--- src/rtl/bcd_edit_pkg.sv ---
// Shared types and BCD helpers for the field editor: FSM state encoding,
// BCD carry/borrow adjust constants and the field validity check.
package bcd_edit_pkg;

    typedef enum logic [1:0] {
        IDLE   = 2'd0,
        LOAD   = 2'd1,
        EDIT   = 2'd2,
        COMMIT = 2'd3
    } state_e;

    localparam logic [7:0] BCD_ADJ  = 8'h07;
    localparam logic [3:0] BCD_NINE = 4'h9;

    // A field is usable only if both digits are decimal and it lies inside its range.
    function automatic logic bcd_valid(input logic [7:0] v,
                                       input logic [7:0] lo,
                                       input logic [7:0] hi);
        return (v[7:4] <= BCD_NINE) && (v[3:0] <= BCD_NINE) && (v >= lo) && (v <= hi);
    endfunction

endpackage

--- src/rtl/bcd_step.sv ---
// Combinational one-step increment/decrement of a two-digit BCD field with
// per-field wrap limits; up and down together leave the value unchanged.
module bcd_step
    import bcd_edit_pkg::*;
(
    input  logic [7:0] value,
    input  logic [7:0] min,
    input  logic [7:0] max,
    input  logic       up,
    input  logic       down,
    output logic [7:0] next_value
);

    always_comb begin
        next_value = value;
        if (up && !down) begin
            if (value >= max)
                next_value = min;
            else if (value[3:0] == BCD_NINE)
                next_value = value + BCD_ADJ;   // x9 + 07 lands on (x+1)0
            else
                next_value = value + 8'h01;
        end else if (down && !up) begin
            if (value <= min)
                next_value = max;
            else if (value[3:0] == 4'h0)
                next_value = value - BCD_ADJ;   // x0 - 07 lands on (x-1)9
            else
                next_value = value - 8'h01;
        end
    end

endmodule

--- src/rtl/bcd_field_editor.sv ---
// User edit controller for packed two-digit BCD fields: snapshot, cursor, step, commit.
// Define FIELD_EDIT_REPEAT_EN to enable up/down auto-repeat while a step button is held.
module bcd_field_editor
    import bcd_edit_pkg::*;
#(
    parameter int                       NFIELDS       = 6,
    parameter logic [8*NFIELDS-1:0]     FIELD_MIN     = {8'h00, 8'h00, 8'h00, 8'h00, 8'h01, 8'h01},
    parameter logic [8*NFIELDS-1:0]     FIELD_MAX     = {8'h59, 8'h59, 8'h23, 8'h99, 8'h12, 8'h31},
    parameter int                       REPEAT_DELAY  = 50_000_000,
    parameter int                       REPEAT_PERIOD = 10_000_000
) (
    input  logic                        clk,
    input  logic                        reset,
    input  logic                        btn_start,
    input  logic                        btn_commit,
    input  logic                        btn_cancel,
    input  logic                        btn_left,
    input  logic                        btn_right,
    input  logic                        btn_up,
    input  logic                        btn_down,
    input  logic [8*NFIELDS-1:0]        cur_vals_i,
    output logic [8*NFIELDS-1:0]        vals_o,
    output logic [$clog2(NFIELDS)-1:0]  cursor_o,
    output logic                        editing_o,
    output logic                        commit_o,
    output logic [1:0]                  dbg_state
);

    localparam int CW = $clog2(NFIELDS);

    if (NFIELDS < 2 || NFIELDS > 16 || REPEAT_PERIOD < 1 || REPEAT_DELAY < REPEAT_PERIOD) begin : g_bad_cfg
        $error("bcd_field_editor: unsupported parameter set");
    end

    state_e     state, next_state;
    logic [6:0] btn_q;
    logic [6:0] lvl, rise;
    logic       rise_start, rise_commit, rise_cancel, rise_left, rise_right, rise_up, rise_down;
    logic       nav, step_up, step_down, edit_active;
    logic [7:0] stepped;

    assign lvl = {btn_start, btn_commit, btn_cancel, btn_left, btn_right, btn_up, btn_down};
    assign rise = lvl & ~btn_q;
    assign {rise_start, rise_commit, rise_cancel, rise_left, rise_right, rise_up, rise_down} = rise;

    assign nav         = rise_left | rise_right;
    assign edit_active = (state == EDIT) && !rise_commit && !rise_cancel;
    assign dbg_state   = state;

`ifdef FIELD_EDIT_REPEAT_EN
    localparam int RW = $clog2(REPEAT_DELAY + 1);

    logic [RW-1:0] rep_cnt;
    logic          rep_fire;

    assign rep_fire  = (rep_cnt == RW'(REPEAT_DELAY));
    assign step_up   = rise_up   | (rep_fire & btn_up);
    assign step_down = rise_down | (rep_fire & btn_down);

    // Counter only arms on a fresh rise, so a button held on entry never repeats.
    always_ff @(posedge clk or posedge reset) begin
        if (reset)
            rep_cnt <= '0;
        else if (!edit_active || nav || !(btn_up ^ btn_down))
            rep_cnt <= '0;
        else if (rise_up || rise_down)
            rep_cnt <= RW'(1);
        else if (rep_fire)
            rep_cnt <= RW'(REPEAT_DELAY - REPEAT_PERIOD + 1);
        else if (rep_cnt != '0)
            rep_cnt <= rep_cnt + RW'(1);
    end
`else
    assign step_up   = rise_up;
    assign step_down = rise_down;
`endif

    bcd_step u_step (
        .value      (vals_o[8*cursor_o +: 8]),
        .min        (FIELD_MIN[8*cursor_o +: 8]),
        .max        (FIELD_MAX[8*cursor_o +: 8]),
        .up         (step_up),
        .down       (step_down),
        .next_value (stepped)
    );

    always_comb begin
        next_state = state;
        case (state)
            IDLE:    if (rise_start) next_state = LOAD;
            LOAD:    next_state = EDIT;
            EDIT: begin
                if (rise_commit)      next_state = COMMIT;
                else if (rise_cancel) next_state = IDLE;
            end
            COMMIT:  next_state = IDLE;
            default: next_state = IDLE;
        endcase
    end

    always_ff @(posedge clk or posedge reset) begin
        if (reset) begin
            state     <= IDLE;
            btn_q     <= '0;
            vals_o    <= '0;
            cursor_o  <= '0;
            editing_o <= 1'b0;
            commit_o  <= 1'b0;
        end else begin
            state     <= next_state;
            btn_q     <= lvl;
            editing_o <= (next_state == LOAD) || (next_state == EDIT);
            commit_o  <= (next_state == COMMIT);
            if (state == LOAD) begin
                cursor_o <= '0;
                for (int i = 0; i < NFIELDS; i++) begin
                    vals_o[8*i +: 8] <= bcd_valid(cur_vals_i[8*i +: 8], FIELD_MIN[8*i +: 8], FIELD_MAX[8*i +: 8])
                                        ? cur_vals_i[8*i +: 8] : FIELD_MIN[8*i +: 8];
                end
            end else if (edit_active) begin
                // A navigation rise swallows any step on the same cycle.
                if (nav) begin
                    if (rise_right && !rise_left)
                        cursor_o <= (cursor_o == CW'(NFIELDS - 1)) ? '0 : cursor_o + CW'(1);
                    else if (rise_left && !rise_right)
                        cursor_o <= (cursor_o == '0) ? CW'(NFIELDS - 1) : cursor_o - CW'(1);
                end else if (step_up || step_down) begin
                    vals_o[8*cursor_o +: 8] <= stepped;
                end
            end
        end
    end

endmodule

--- config.mk ---
export PLATFORM = asap7
export DESIGN_NAME = bcd_field_editor
export DESIGN_NICKNAME = d
export VERILOG_FILES = /design/src/rtl/bcd_edit_pkg.sv /design/src/rtl/bcd_step.sv /design/src/rtl/bcd_field_editor.sv
export SDC_FILE = /design/constraint.sdc
export NUM_CORES = 1
export LEC_CHECK = 0
export BUFFER_PORTS_ARGS = -buffer_cell BUFx2_ASAP7_75t_R
export CAP_MARGIN = 30
export CORE_MARGIN = 0.75
export CORE_UTILIZATION = 40
export CORNER = WC
export CTS_CLUSTER_DIAMETER = 8
export DETAILED_ROUTE_END_ITERATION = 7
export GPL_ROUTABILITY_DRIVEN = 0
export PLACE_DENSITY = 0.64
export SYNTH_ARGS = -nofsm -noshare
export SYNTH_HDL_FRONTEND = slang
export SYNTH_SLANG_ARGS = --single-unit
--- constraint.sdc ---
# times in ps, capacitances in fF
create_clock -name clk -period 600 [get_ports clk]
set_input_delay 30 -clock clk [delete_from_list [all_inputs] [get_ports clk]]
set_output_delay 30 -clock clk [all_outputs]
set_load 1 [all_outputs]
==> results.sh, run 1 <==
export IMPL_outcome="complete, but fails checks"
export IMPL_failed_checks="setup timing"
export IMPL_synthToLayoutAreaGrowth_pct=45.0
export IMPL_worstMarginPinSlew_ps=228
export IMPL_fin_area_um2=94.5
export IMPL_grt_max_degree=47
export IMPL_ys_warn_count=1
export IMPL_yosysMostFrequentCell="INVx1"
export IMPL_start_util_pct=40.3
export IMPL_dieArea_um2=203
export IMPL_fin_nets=885
export IMPL_drcViolationCount=0
export IMPL_netlist_top_cells_count="INVx1, DFFASRHQNx1, AO21x1"
export IMPL_viasPerCell=7.25
export IMPL_grt_ovfl_total=0
export IMPL_ff2ff_setup_slack_ps=-76
export IMPL_firstDrtPassIters=4
export IMPL_core_um2=162
export IMPL_chipHeight_um=14.3
export IMPL_wl_per_cell_um=2.18
export IMPL_cp_end_kind="flip-flop"
export IMPL_yosysTopAreaCell="DFFASRHQNx1"
export IMPL_fin_tns_setup_ps=-2340
export IMPL_setup_violations=48
export IMPL_final_antenna_net_count=0
export IMPL_drv_slew=0
export IMPL_startpoint="cursor_o[1]"
export IMPL_htreeDepth=3
export IMPL_cts_tree="done"
export IMPL_dr_total_vias=6725
export IMPL_root_buffer="BUFx4"
export IMPL_r2r_cells=13
export IMPL_syn_avg_cell_area_um2=0.133
export IMPL_fin_ws_ps=-76.3
export IMPL_rows=47
export IMPL_path_clk_slew_ps=32
export IMPL_hold_path_class="in2reg"
export IMPL_synth_area_um2=65.2
export IMPL_rr_startpoint="cursor_o[1]"
export IMPL_insertion_delay_ps=92
export IMPL_skew_ps=6.97
export IMPL_synth_top_area_share_pct=36.1
export IMPL_drt_total_wl_mm=2.02
export IMPL_seq_area_frac_synth_pct=36.1
export IMPL_power_leakage_uw=1.13
export IMPL_arrival_ps=739
export IMPL_clockBufferDepth=2
export IMPL_clock_sinks=62
export IMPL_slew_headroom_pct=28.9
export IMPL_cap_violations=0
export IMPL_io_pins=112
export IMPL_synth_ff_type="DFFASRHQNx1"
export IMPL_pre_cts_ws_ps=-75.5
export IMPL_drive_gt1_share_pct=52.2
export IMPL_start_kind="flip-flop"
export IMPL_rsz0062_at_grt="yes"
export IMPL_dp_hpwl_mm=1.53
export IMPL_io_buffers=111
export IMPL_grt_pass1_vias=6058
export IMPL_ir_drop_uv=3280
export IMPL_cp_max_fo=8
export IMPL_synth_cells=489
export IMPL_ys_ff_latch=62
export IMPL_fp_dieW_um=14.3
export IMPL_first_iter_violations=172
export IMPL_fmax_mhz=1480
export IMPL_synth_area_leaders="DFFASRHQNx1, AO222x2, AO21x1"
export IMPL_power_per_cell_area_nw_per_um2=8470
export IMPL_postLayoutCoreUtil_pct=58.4
export IMPL_grtUsageTotal_pct=12.0
export IMPL_antenna_cells=0
export IMPL_synthArstFlopShare_pct=100
export IMPL_synth_distinct_cells=37
export IMPL_fin_crit_ps=676
export IMPL_crit_type="reg2reg"
export IMPL_critPathRequiredTime_ps=662
export IMPL_hold_violations=0
export IMPL_r2r_end="vals_o[21]"
export IMPL_placed_cell_area_um2=83.7
export IMPL_finalPower_uw=800
export IMPL_period_share_pct=113
export IMPL_grt_pass1_wl_mm=3.08
export IMPL_cts_buffers=9
export IMPL_crit_end="vals_o[21]"
==> layer usage <==
layer | vias to the layer above | share of wire, % | track usage (%) | routed length (um)
M4 | 102 | 13 | 3.49 | 273
M7 | - | 0 | 0 | 0
M5 | 0 | 3.7 | 3.61 | 74
M6 | 0 | 0 | 0 | 0
M2 | 3565 | 34 | 26.7 | 687
M3 | 621 | 49 | 24.4 | 988
M1 | 2437 | - | - | -
==> worst min path at each step <==
| stage | from | end | depth (start not counted) |
|---|---|---|---|
| after floorplan | btn_down | btn_q[0] | 0 |
| after global placement | btn_start | btn_q[6] | 1 |
| after detailed placement | btn_commit | btn_q[5] | 1 |
| after CTS | cur_vals_i[20] | vals_o[20] | 3 |
| after global routing | cur_vals_i[42] | vals_o[42] | 3 |
| final | cur_vals_i[25] | vals_o[25] | 3 |
==> final cells by class <==
| class | instances | area (um2) |
|---|---|---|
| clock buffer | 14 | 1.62 |
| tie | 62 | 2.71 |
| inverter | 70 | 3.18 |
| multi-input combinational | 330 | 36.9 |
| timing repair buffer | 293 | 23.7 |
| sequential | 62 | 23.5 |
| fill | 860 | 67.2 |
| tap | 94 | 2.74 |
| clock inverter | 2 | 0.160 |
==> flip-flops by register name, summed over array words and instances (netlist names) <==
signal / count
vals_o: 48
btn_q: 7
commit_o: 1
editing_o: 1
cursor_o: 3
dbg_state: 2
==> placed cells by master (no fill, tap or decap), types with 12 or more instances in the layout <==
cell type    count
BUFx2          247
BUFx3           24
BUFx6f          21
DFFASRHQNx1     62
OA211x2         20
AO222x2         28
AND2x2          12
AO21x1          38
NOR2x1          21
OR3x1           25
TIEHIx1         62
AO221x1         13
NAND2x1         31
AND3x1          22
OA21x2          32
INVx1           65
==> cells by family (layout without fill, tap and decap cells) <==
group	Yosys count	after routing	synth area share, %
AOI/OAI and AO/OA	182	182	34.8
and+or+nand+nor	144	144	20.0
buffers and inverters	96	379	8.19
DFF	62	62	36.1
xor gates and xnor gates	4	4	0.984
other	1	62	0.0671
==> power breakdown <==
part | internal [uW] | switching, uW
logic | 314 | 277
registers | 117 | 17.0
clock network | 38.9 | 34.6
==> worst max-delay path, stage by stage, from the launching register on <==
cell,delay (ps)
DFFASRHQNx1,105
BUFx3,43
BUFx6f,32
NAND2x2,15
OA211x2,60
OR4x1,52
AO221x2,58
OA21x2,38
OR4x1,62
BUFx3,34
AOI211x1,19
AO221x1,44
BUFx3,42
AO222x2,39
==> metrics by stage <==
stage	hold slack, ps	std cells
detailed placement	39.3	816
floorplan	11.1	550
global placement	39.4	816
finish	6.43	927
global route	1.04	927
CTS	1.57	921
==> repair_timing <==
action / 4_1_cts / 5_1_grt
setup endpoints to repair: 48 / 48
pin swaps: 40 / 20
gates resized for setup: 54 / 4
setup buffers: 25 / 2
hold endpoints to repair: 91 / 5
hold buffers: 60 / 5
gates cloned: 4 / 0
(Power assumes the default switching activity.)
==> run 2, diff against run 1 <==
Settings changed: BUFFER_PORTS_ARGS -buffer_cell BUFx2_ASAP7_75t_R to unset, DONT_BUFFER_PORTS set to 1, PLACE_DENSITY 0.64 to 0.58, SKIP_LAST_GASP set to 1.
==> run 2 against run 1 <==
The flow still finishes with violations (setup timing). Core utilization shrank 2.2 points. Hold slack lost 2.0 ps. Global-route usage grew 0.53 points. Critical path depth shrank 1. Setup slack gained 17 ps. Sequential power is essentially flat. Largest cell class unchanged.
==> results.sh, run 2 (synthesis results as in run 1) <==
export IMPL_skew_ps=6.79
export IMPL_power_per_cell_area_nw_per_um2=8440
export IMPL_grt_max_degree=47
export IMPL_final_common_cell="BUFx2"
export IMPL_rsz0062_at_grt="yes"
export IMPL_failed_checks="setup timing"
export IMPL_chipHeight_um=14.3
export IMPL_cts_tree="done"
export IMPL_dieArea_um2=203
export IMPL_synthToLayoutAreaGrowth_pct=39.5
export IMPL_rows=47
export IMPL_clockBufferDepth=2
export IMPL_grt_pass1_wl_mm=3.16
export IMPL_ir_drop_uv=2980
export IMPL_fin_nets=837
export IMPL_hold_path_class="in2reg"
export IMPL_outcome="complete, but fails checks"
export IMPL_cp_cell_sequence="BUFx3 > AND2x4 > BUFx6f > OA211x2 > AO221x1 > AO32x1 > AO32x1 > AO31x2 > NOR2x2 > AO221x2 > BUFx6f > AO21x1"
export IMPL_fin_tns_setup_ps=-1934
export IMPL_drt_total_wl_mm=2.13
export IMPL_cp_slowest_stage_delay_ps=103
export IMPL_start_kind="flip-flop"
export IMPL_dp_hpwl_mm=1.51
export IMPL_viasPerCell=7.57
export IMPL_cp_end_kind="flip-flop"
export IMPL_root_buffer="BUFx4"
export IMPL_drive_gt1_share_pct=49.4
export IMPL_cp_max_fo=5
export IMPL_critPathRequiredTime_ps=665
export IMPL_fmax_mhz=1520
export IMPL_largest_register_ffs=48
export IMPL_htreeDepth=3
export IMPL_reg_largest_list="vals_o x48, btn_q x7, cursor_o x3"
export IMPL_setup_violations=48
export IMPL_hold_violations=0
export IMPL_slew_headroom_pct=34.3
export IMPL_dr_total_vias=6655
export IMPL_io_buffers=0
export IMPL_worst_path_max_delay_cell="DFFASRHQNx1"
export IMPL_largest_register="vals_o"
export IMPL_clock_sinks=62
export IMPL_antenna_cells=0
export IMPL_drv_slew=0
export IMPL_start_util_pct=40.3
export IMPL_path_clk_slew_ps=33
export IMPL_period_share_pct=110
export IMPL_final_cell_mix="BUFx2, INVx1, DFFASRHQNx1, TIEHIx1, AO21x1"
export IMPL_crit_type="reg2reg"
export IMPL_final_antenna_net_count=0
export IMPL_grt_ovfl_total=0
export IMPL_grt_pass1_vias=5792
export IMPL_drcViolationCount=0
export IMPL_insertion_delay_ps=94
export IMPL_cap_violations=0
export IMPL_first_iter_violations=122
export IMPL_core_um2=162
export IMPL_arrival_ps=724
export IMPL_grtUsageTotal_pct=12.5
export IMPL_finalPower_uw=768
export IMPL_fin_crit_ps=659
export IMPL_io_pins=112
export IMPL_wl_per_cell_um=2.42
export IMPL_power_leakage_uw=1.04
export IMPL_fp_dieW_um=14.3
export IMPL_fin_ws_ps=-59.1
export IMPL_firstDrtPassIters=4
export IMPL_cts_buffers=9
export IMPL_worstMarginPinSlew_ps=210
-- run 2: changes by cell type in the layout (fill, tap and decap cells not counted) --
cell     before  now
BUFx2       247  210
BUFx3        24   15
BUFx10        1    3
BUFx6f       21   19
NAND2x1      31   29
NAND2x2       4    6
AO221x1      13   14
AO221x2       3    2
BUFx4f        0    1
BUFx5         1    0
BUFx8         2    1
INVx2         3    4
INVx3         2    1
INVx4         2    1
-- run 2: worst paths after layout --
path | start | end | slack, ps | depth (start not counted)
setup / recovery | cursor_o[0] | vals_o[6] | -59 | 12
hold / removal | cur_vals_i[10] | vals_o[10] | 4 | 3
setup reg to reg | cursor_o[0] | vals_o[6] | -59 | 12
hold reg to reg | dbg_state[0] | commit_o | 112 | 1
max in group asynchronous | reset | cursor_o[2] | 539 | 4
min in group asynchronous | reset | vals_o[37] | 16 | 4
-- run 2: where the power goes --
group / total [uW] / switching, uW / internal [uW]
logic: 553 / 272 / 280
clock network: 79.5 / 34.6 / 44.8
registers: 135 / 17.7 / 117
-- run 2: routing by layer --
layer | routed length, um | global-route usage [%] | up-vias
M7 | 0 | 0 | -
M6 | 0 | 0 | 0
M5 | 81 | 3.27 | 2
M4 | 283 | 4.40 | 123
M3 | 1050 | 25.4 | 652
M2 | 719 | 27.8 | 3536
M1 | - | - | 2342
-- run 2: critical path: cells and delay by family (launching register included) --
kind	cells	cell delay, ps
AOI/OAI and AO/OA	7	357
DFF	1	103
buffers and inverters	3	106
and+or+nand+nor	2	62
-- run 2: final cells by class --
type	instances	area, um2
Sequential cell	62	23.5
Clock buffer	15	1.85
Clock inverter	1	0.0875
Inverter	70	3.15
Multi-Input combinational cell	330	37.0
Fill cell	840	70.8
Tap cell	94	2.74
Tie cell	62	2.71
Timing Repair Buffer	245	19.9
-- run 2: stage by stage --
step	worst slack, ps	instances	instance area, um2	util [%]	hold WS, ps
after floorplan	-63.1	550	68.3	-	11.1
after CTS	-62.1	855	88.8	54.9	0.0778
after global routing	-70.4	879	91.0	56.2	0.0844
final	-59.1	879	91.0	56.2	4.42
after global placement	-81.8	716	76.6	47.4	11.2
after detailed placement	-90.4	716	76.6	47.4	11.3
-- run 2: timing repair --
action	4_1_cts	5_1_grt
pin swaps	12	14
setup buffers	8	2
endpoints found under the setup margin	48	48
cloned	3	0
hold buffers	112	22
endpoints found under the hold margin	96	22
==> run 3, diff against run 2 <==
Settings changed: PLACE_DENSITY 0.58 to 0.56.
Clock period 600 ps to 650 ps, I/O delays scaled along.
==> run 3 against run 2 <==
The run still ends with setup timing unresolved. First-iteration DRC count increased by 67%. Via count shrank 4.0%. Non-clock buffer count decreased by 50. Clock power is 12% lower. Critical path depth down 1. Count of clock-buffer cells in the layout shrank 2. Core utilization shrank 3.1 points. Die area unchanged. Sequential power down 7%. Wire length down 3.3%. Setup slack improved by 34 ps. Largest cell class unchanged.
==> results.sh, run 3 (synthesis results as in run 1) <==
export IMPL_crit_type="reg2reg"
export IMPL_fill_cells=870
export IMPL_arrival_ps=763
export IMPL_path_clk_slew_ps=32
export IMPL_power_leakage_uw=0.937
export IMPL_p_sw_share_pct=43.5
export IMPL_hold_depth=3
export IMPL_drive_gt1_share_pct=45.1
export IMPL_r2r_cells=11
export IMPL_htreeDepth=3
export IMPL_synthToLayoutAreaGrowth_pct=31.8
export IMPL_fin_area_um2=85.9
export IMPL_wl_per_cell_um=2.49
export IMPL_final_common_cell="BUFx2"
export IMPL_final_antenna_net_count=0
export IMPL_cap_violations=0
export IMPL_dieArea_um2=203
export IMPL_fin_crit_ps=675
export IMPL_io_pins=112
export IMPL_cts_tree="done"
export IMPL_postLayoutCoreUtil_pct=53.1
export IMPL_dp_cells=682
export IMPL_cp_max_fo=6
export IMPL_largest_register="vals_o"
export IMPL_slew_headroom_pct=36.5
export IMPL_start_util_pct=40.3
export IMPL_root_buffer="BUFx4"
export IMPL_dp_hpwl_mm=1.51
export IMPL_ir_drop_uv=2290
export IMPL_first_iter_violations=204
export IMPL_dr_total_vias=6387
export IMPL_period_share_pct=104
export IMPL_drcViolationCount=0
export IMPL_hold_path_class="in2reg"
export IMPL_grt_pass1_vias=5608
export IMPL_fmax_mhz=1480
export IMPL_fin_ws_ps=-25.3
export IMPL_p_switching_uw=287
export IMPL_pwr_share_clk_pct=10.5
export IMPL_hold_violations=0
export IMPL_pwr_share_seq_pct=19.0
export IMPL_largest_register_ffs=48
export IMPL_final_instance_count_excl_fill=828
export IMPL_cts_buffers=9
export IMPL_final_cell_mix="BUFx2, INVx1, DFFASRHQNx1, TIEHIx1, AO21x1"
export IMPL_power_frac_comb_pct=70.5
export IMPL_clockBufferDepth=2
export IMPL_fin_tns_setup_ps=-334
export IMPL_grt_max_degree=46
export IMPL_io_buffers=0
export IMPL_grtUsageTotal_pct=11.9
export IMPL_reg_largest_list="vals_o x48, btn_q x7, cursor_o x3"
export IMPL_grt_pass1_wl_mm=3.02
export IMPL_drt_total_wl_mm=2.06
export IMPL_setup_violations=32
export IMPL_skew_ps=6.65
export IMPL_firstDrtPassIters=4
export IMPL_placed_cell_area_um2=73.9
export IMPL_insertion_delay_ps=94
export IMPL_core_um2=162
export IMPL_outcome="complete, but fails checks"
export IMPL_failed_checks="setup timing"
export IMPL_start_kind="flip-flop"
export IMPL_pre_cts_ws_ps=-25.3
export IMPL_cp_end_kind="flip-flop"
export IMPL_critPathRequiredTime_ps=738
export IMPL_fin_nets=787
export IMPL_drv_slew=0
export IMPL_antenna_cells=0
export IMPL_power_per_cell_area_nw_per_um2=7670
export IMPL_fp_dieW_um=14.3
export IMPL_viasPerCell=7.71
export IMPL_chipHeight_um=14.3
export IMPL_p_int_uw=372
export IMPL_rows=47
export IMPL_grt_ovfl_total=0
export IMPL_rsz0062_at_grt="yes"
export IMPL_clock_sinks=62
export IMPL_worstMarginPinSlew_ps=203
run 3: worst max-delay path: stages (launching register included):
cell and delay, ps:
DFFASRHQNx1 126, BUFx6f 52, BUFx4f 33, OA211x2 57, OR4x1 54, AO21x1 42, OR3x1 60, OR4x1 56
OA211x2 55, OA22x2 63, BUFx3 39, AO21x1 30
run 3: final timing paths:
| kind | slack (ps) | startpoint | end |
|---|---|---|---|
| worst max-delay path | -25 | cursor_o[1] | vals_o[16] |
| worst min-delay path | 4 | cur_vals_i[45] | vals_o[45] |
| worst max register to register | -25 | cursor_o[1] | vals_o[16] |
| worst min register to register | 112 | dbg_state[0] | commit_o |
| max in group asynchronous | 588 | reset | vals_o[23] |
| min in group asynchronous | 16 | reset | vals_o[36] |
run 3: layer usage:
metal  GRT usage, %  up-vias  wire [um]
M3             24.6      542       1010
M1                -     2240          -
M4             3.44       96        241
M2             27.0     3509        735
M7                0        -          0
M6                0        0          0
M5             2.71        0         72
run 3: cell type report:
| class | count | area (um2) | share of cell area [%] |
|---|---|---|---|
| Clock buffer | 13 | 1.60 | 1.87 |
| Clock inverter | 2 | 0.146 | 0.170 |
| Inverter | 70 | 3.13 | 3.65 |
| Multi-Input combinational cell | 330 | 36.7 | 42.7 |
| Sequential cell | 62 | 23.5 | 27.4 |
| Tap cell | 94 | 2.74 | 3.19 |
| Tie cell | 62 | 2.71 | 3.16 |
| Timing Repair Buffer | 195 | 15.4 | 17.9 |
run 3: power by group through the flow:
stage / clock network (uW) / registers [uW] / logic (uW)
2_1_floorplan: 0 / 123 / 322
6_report: 69.6 / 125 / 465
5_1_grt: 72.8 / 127 / 482
3_5_place_dp: 0 / 126 / 427
3_3_place_gp: 0 / 126 / 426
4_1_cts: 69.5 / 125 / 450
run 3: repair_timing:
| action | CTS | global route |
|---|---|---|
| endpoints found under the setup margin | 20 | 36 |
| setup buffers | 3 | 3 |
| pin swaps | 5 | 19 |
| gates cloned | 1 | 2 |
| hold buffers | 109 | 14 |
| endpoints found under the hold margin | 95 | 15 |
run 3: through the flow:
step           hold slack (ps)  power, uW
2_1_floorplan             13.6        445
3_3_place_gp              13.7        552
3_5_place_dp              13.7        554
4_1_cts                 0.0832        644
5_1_grt                 -0.356        682
6_report                  4.50        659
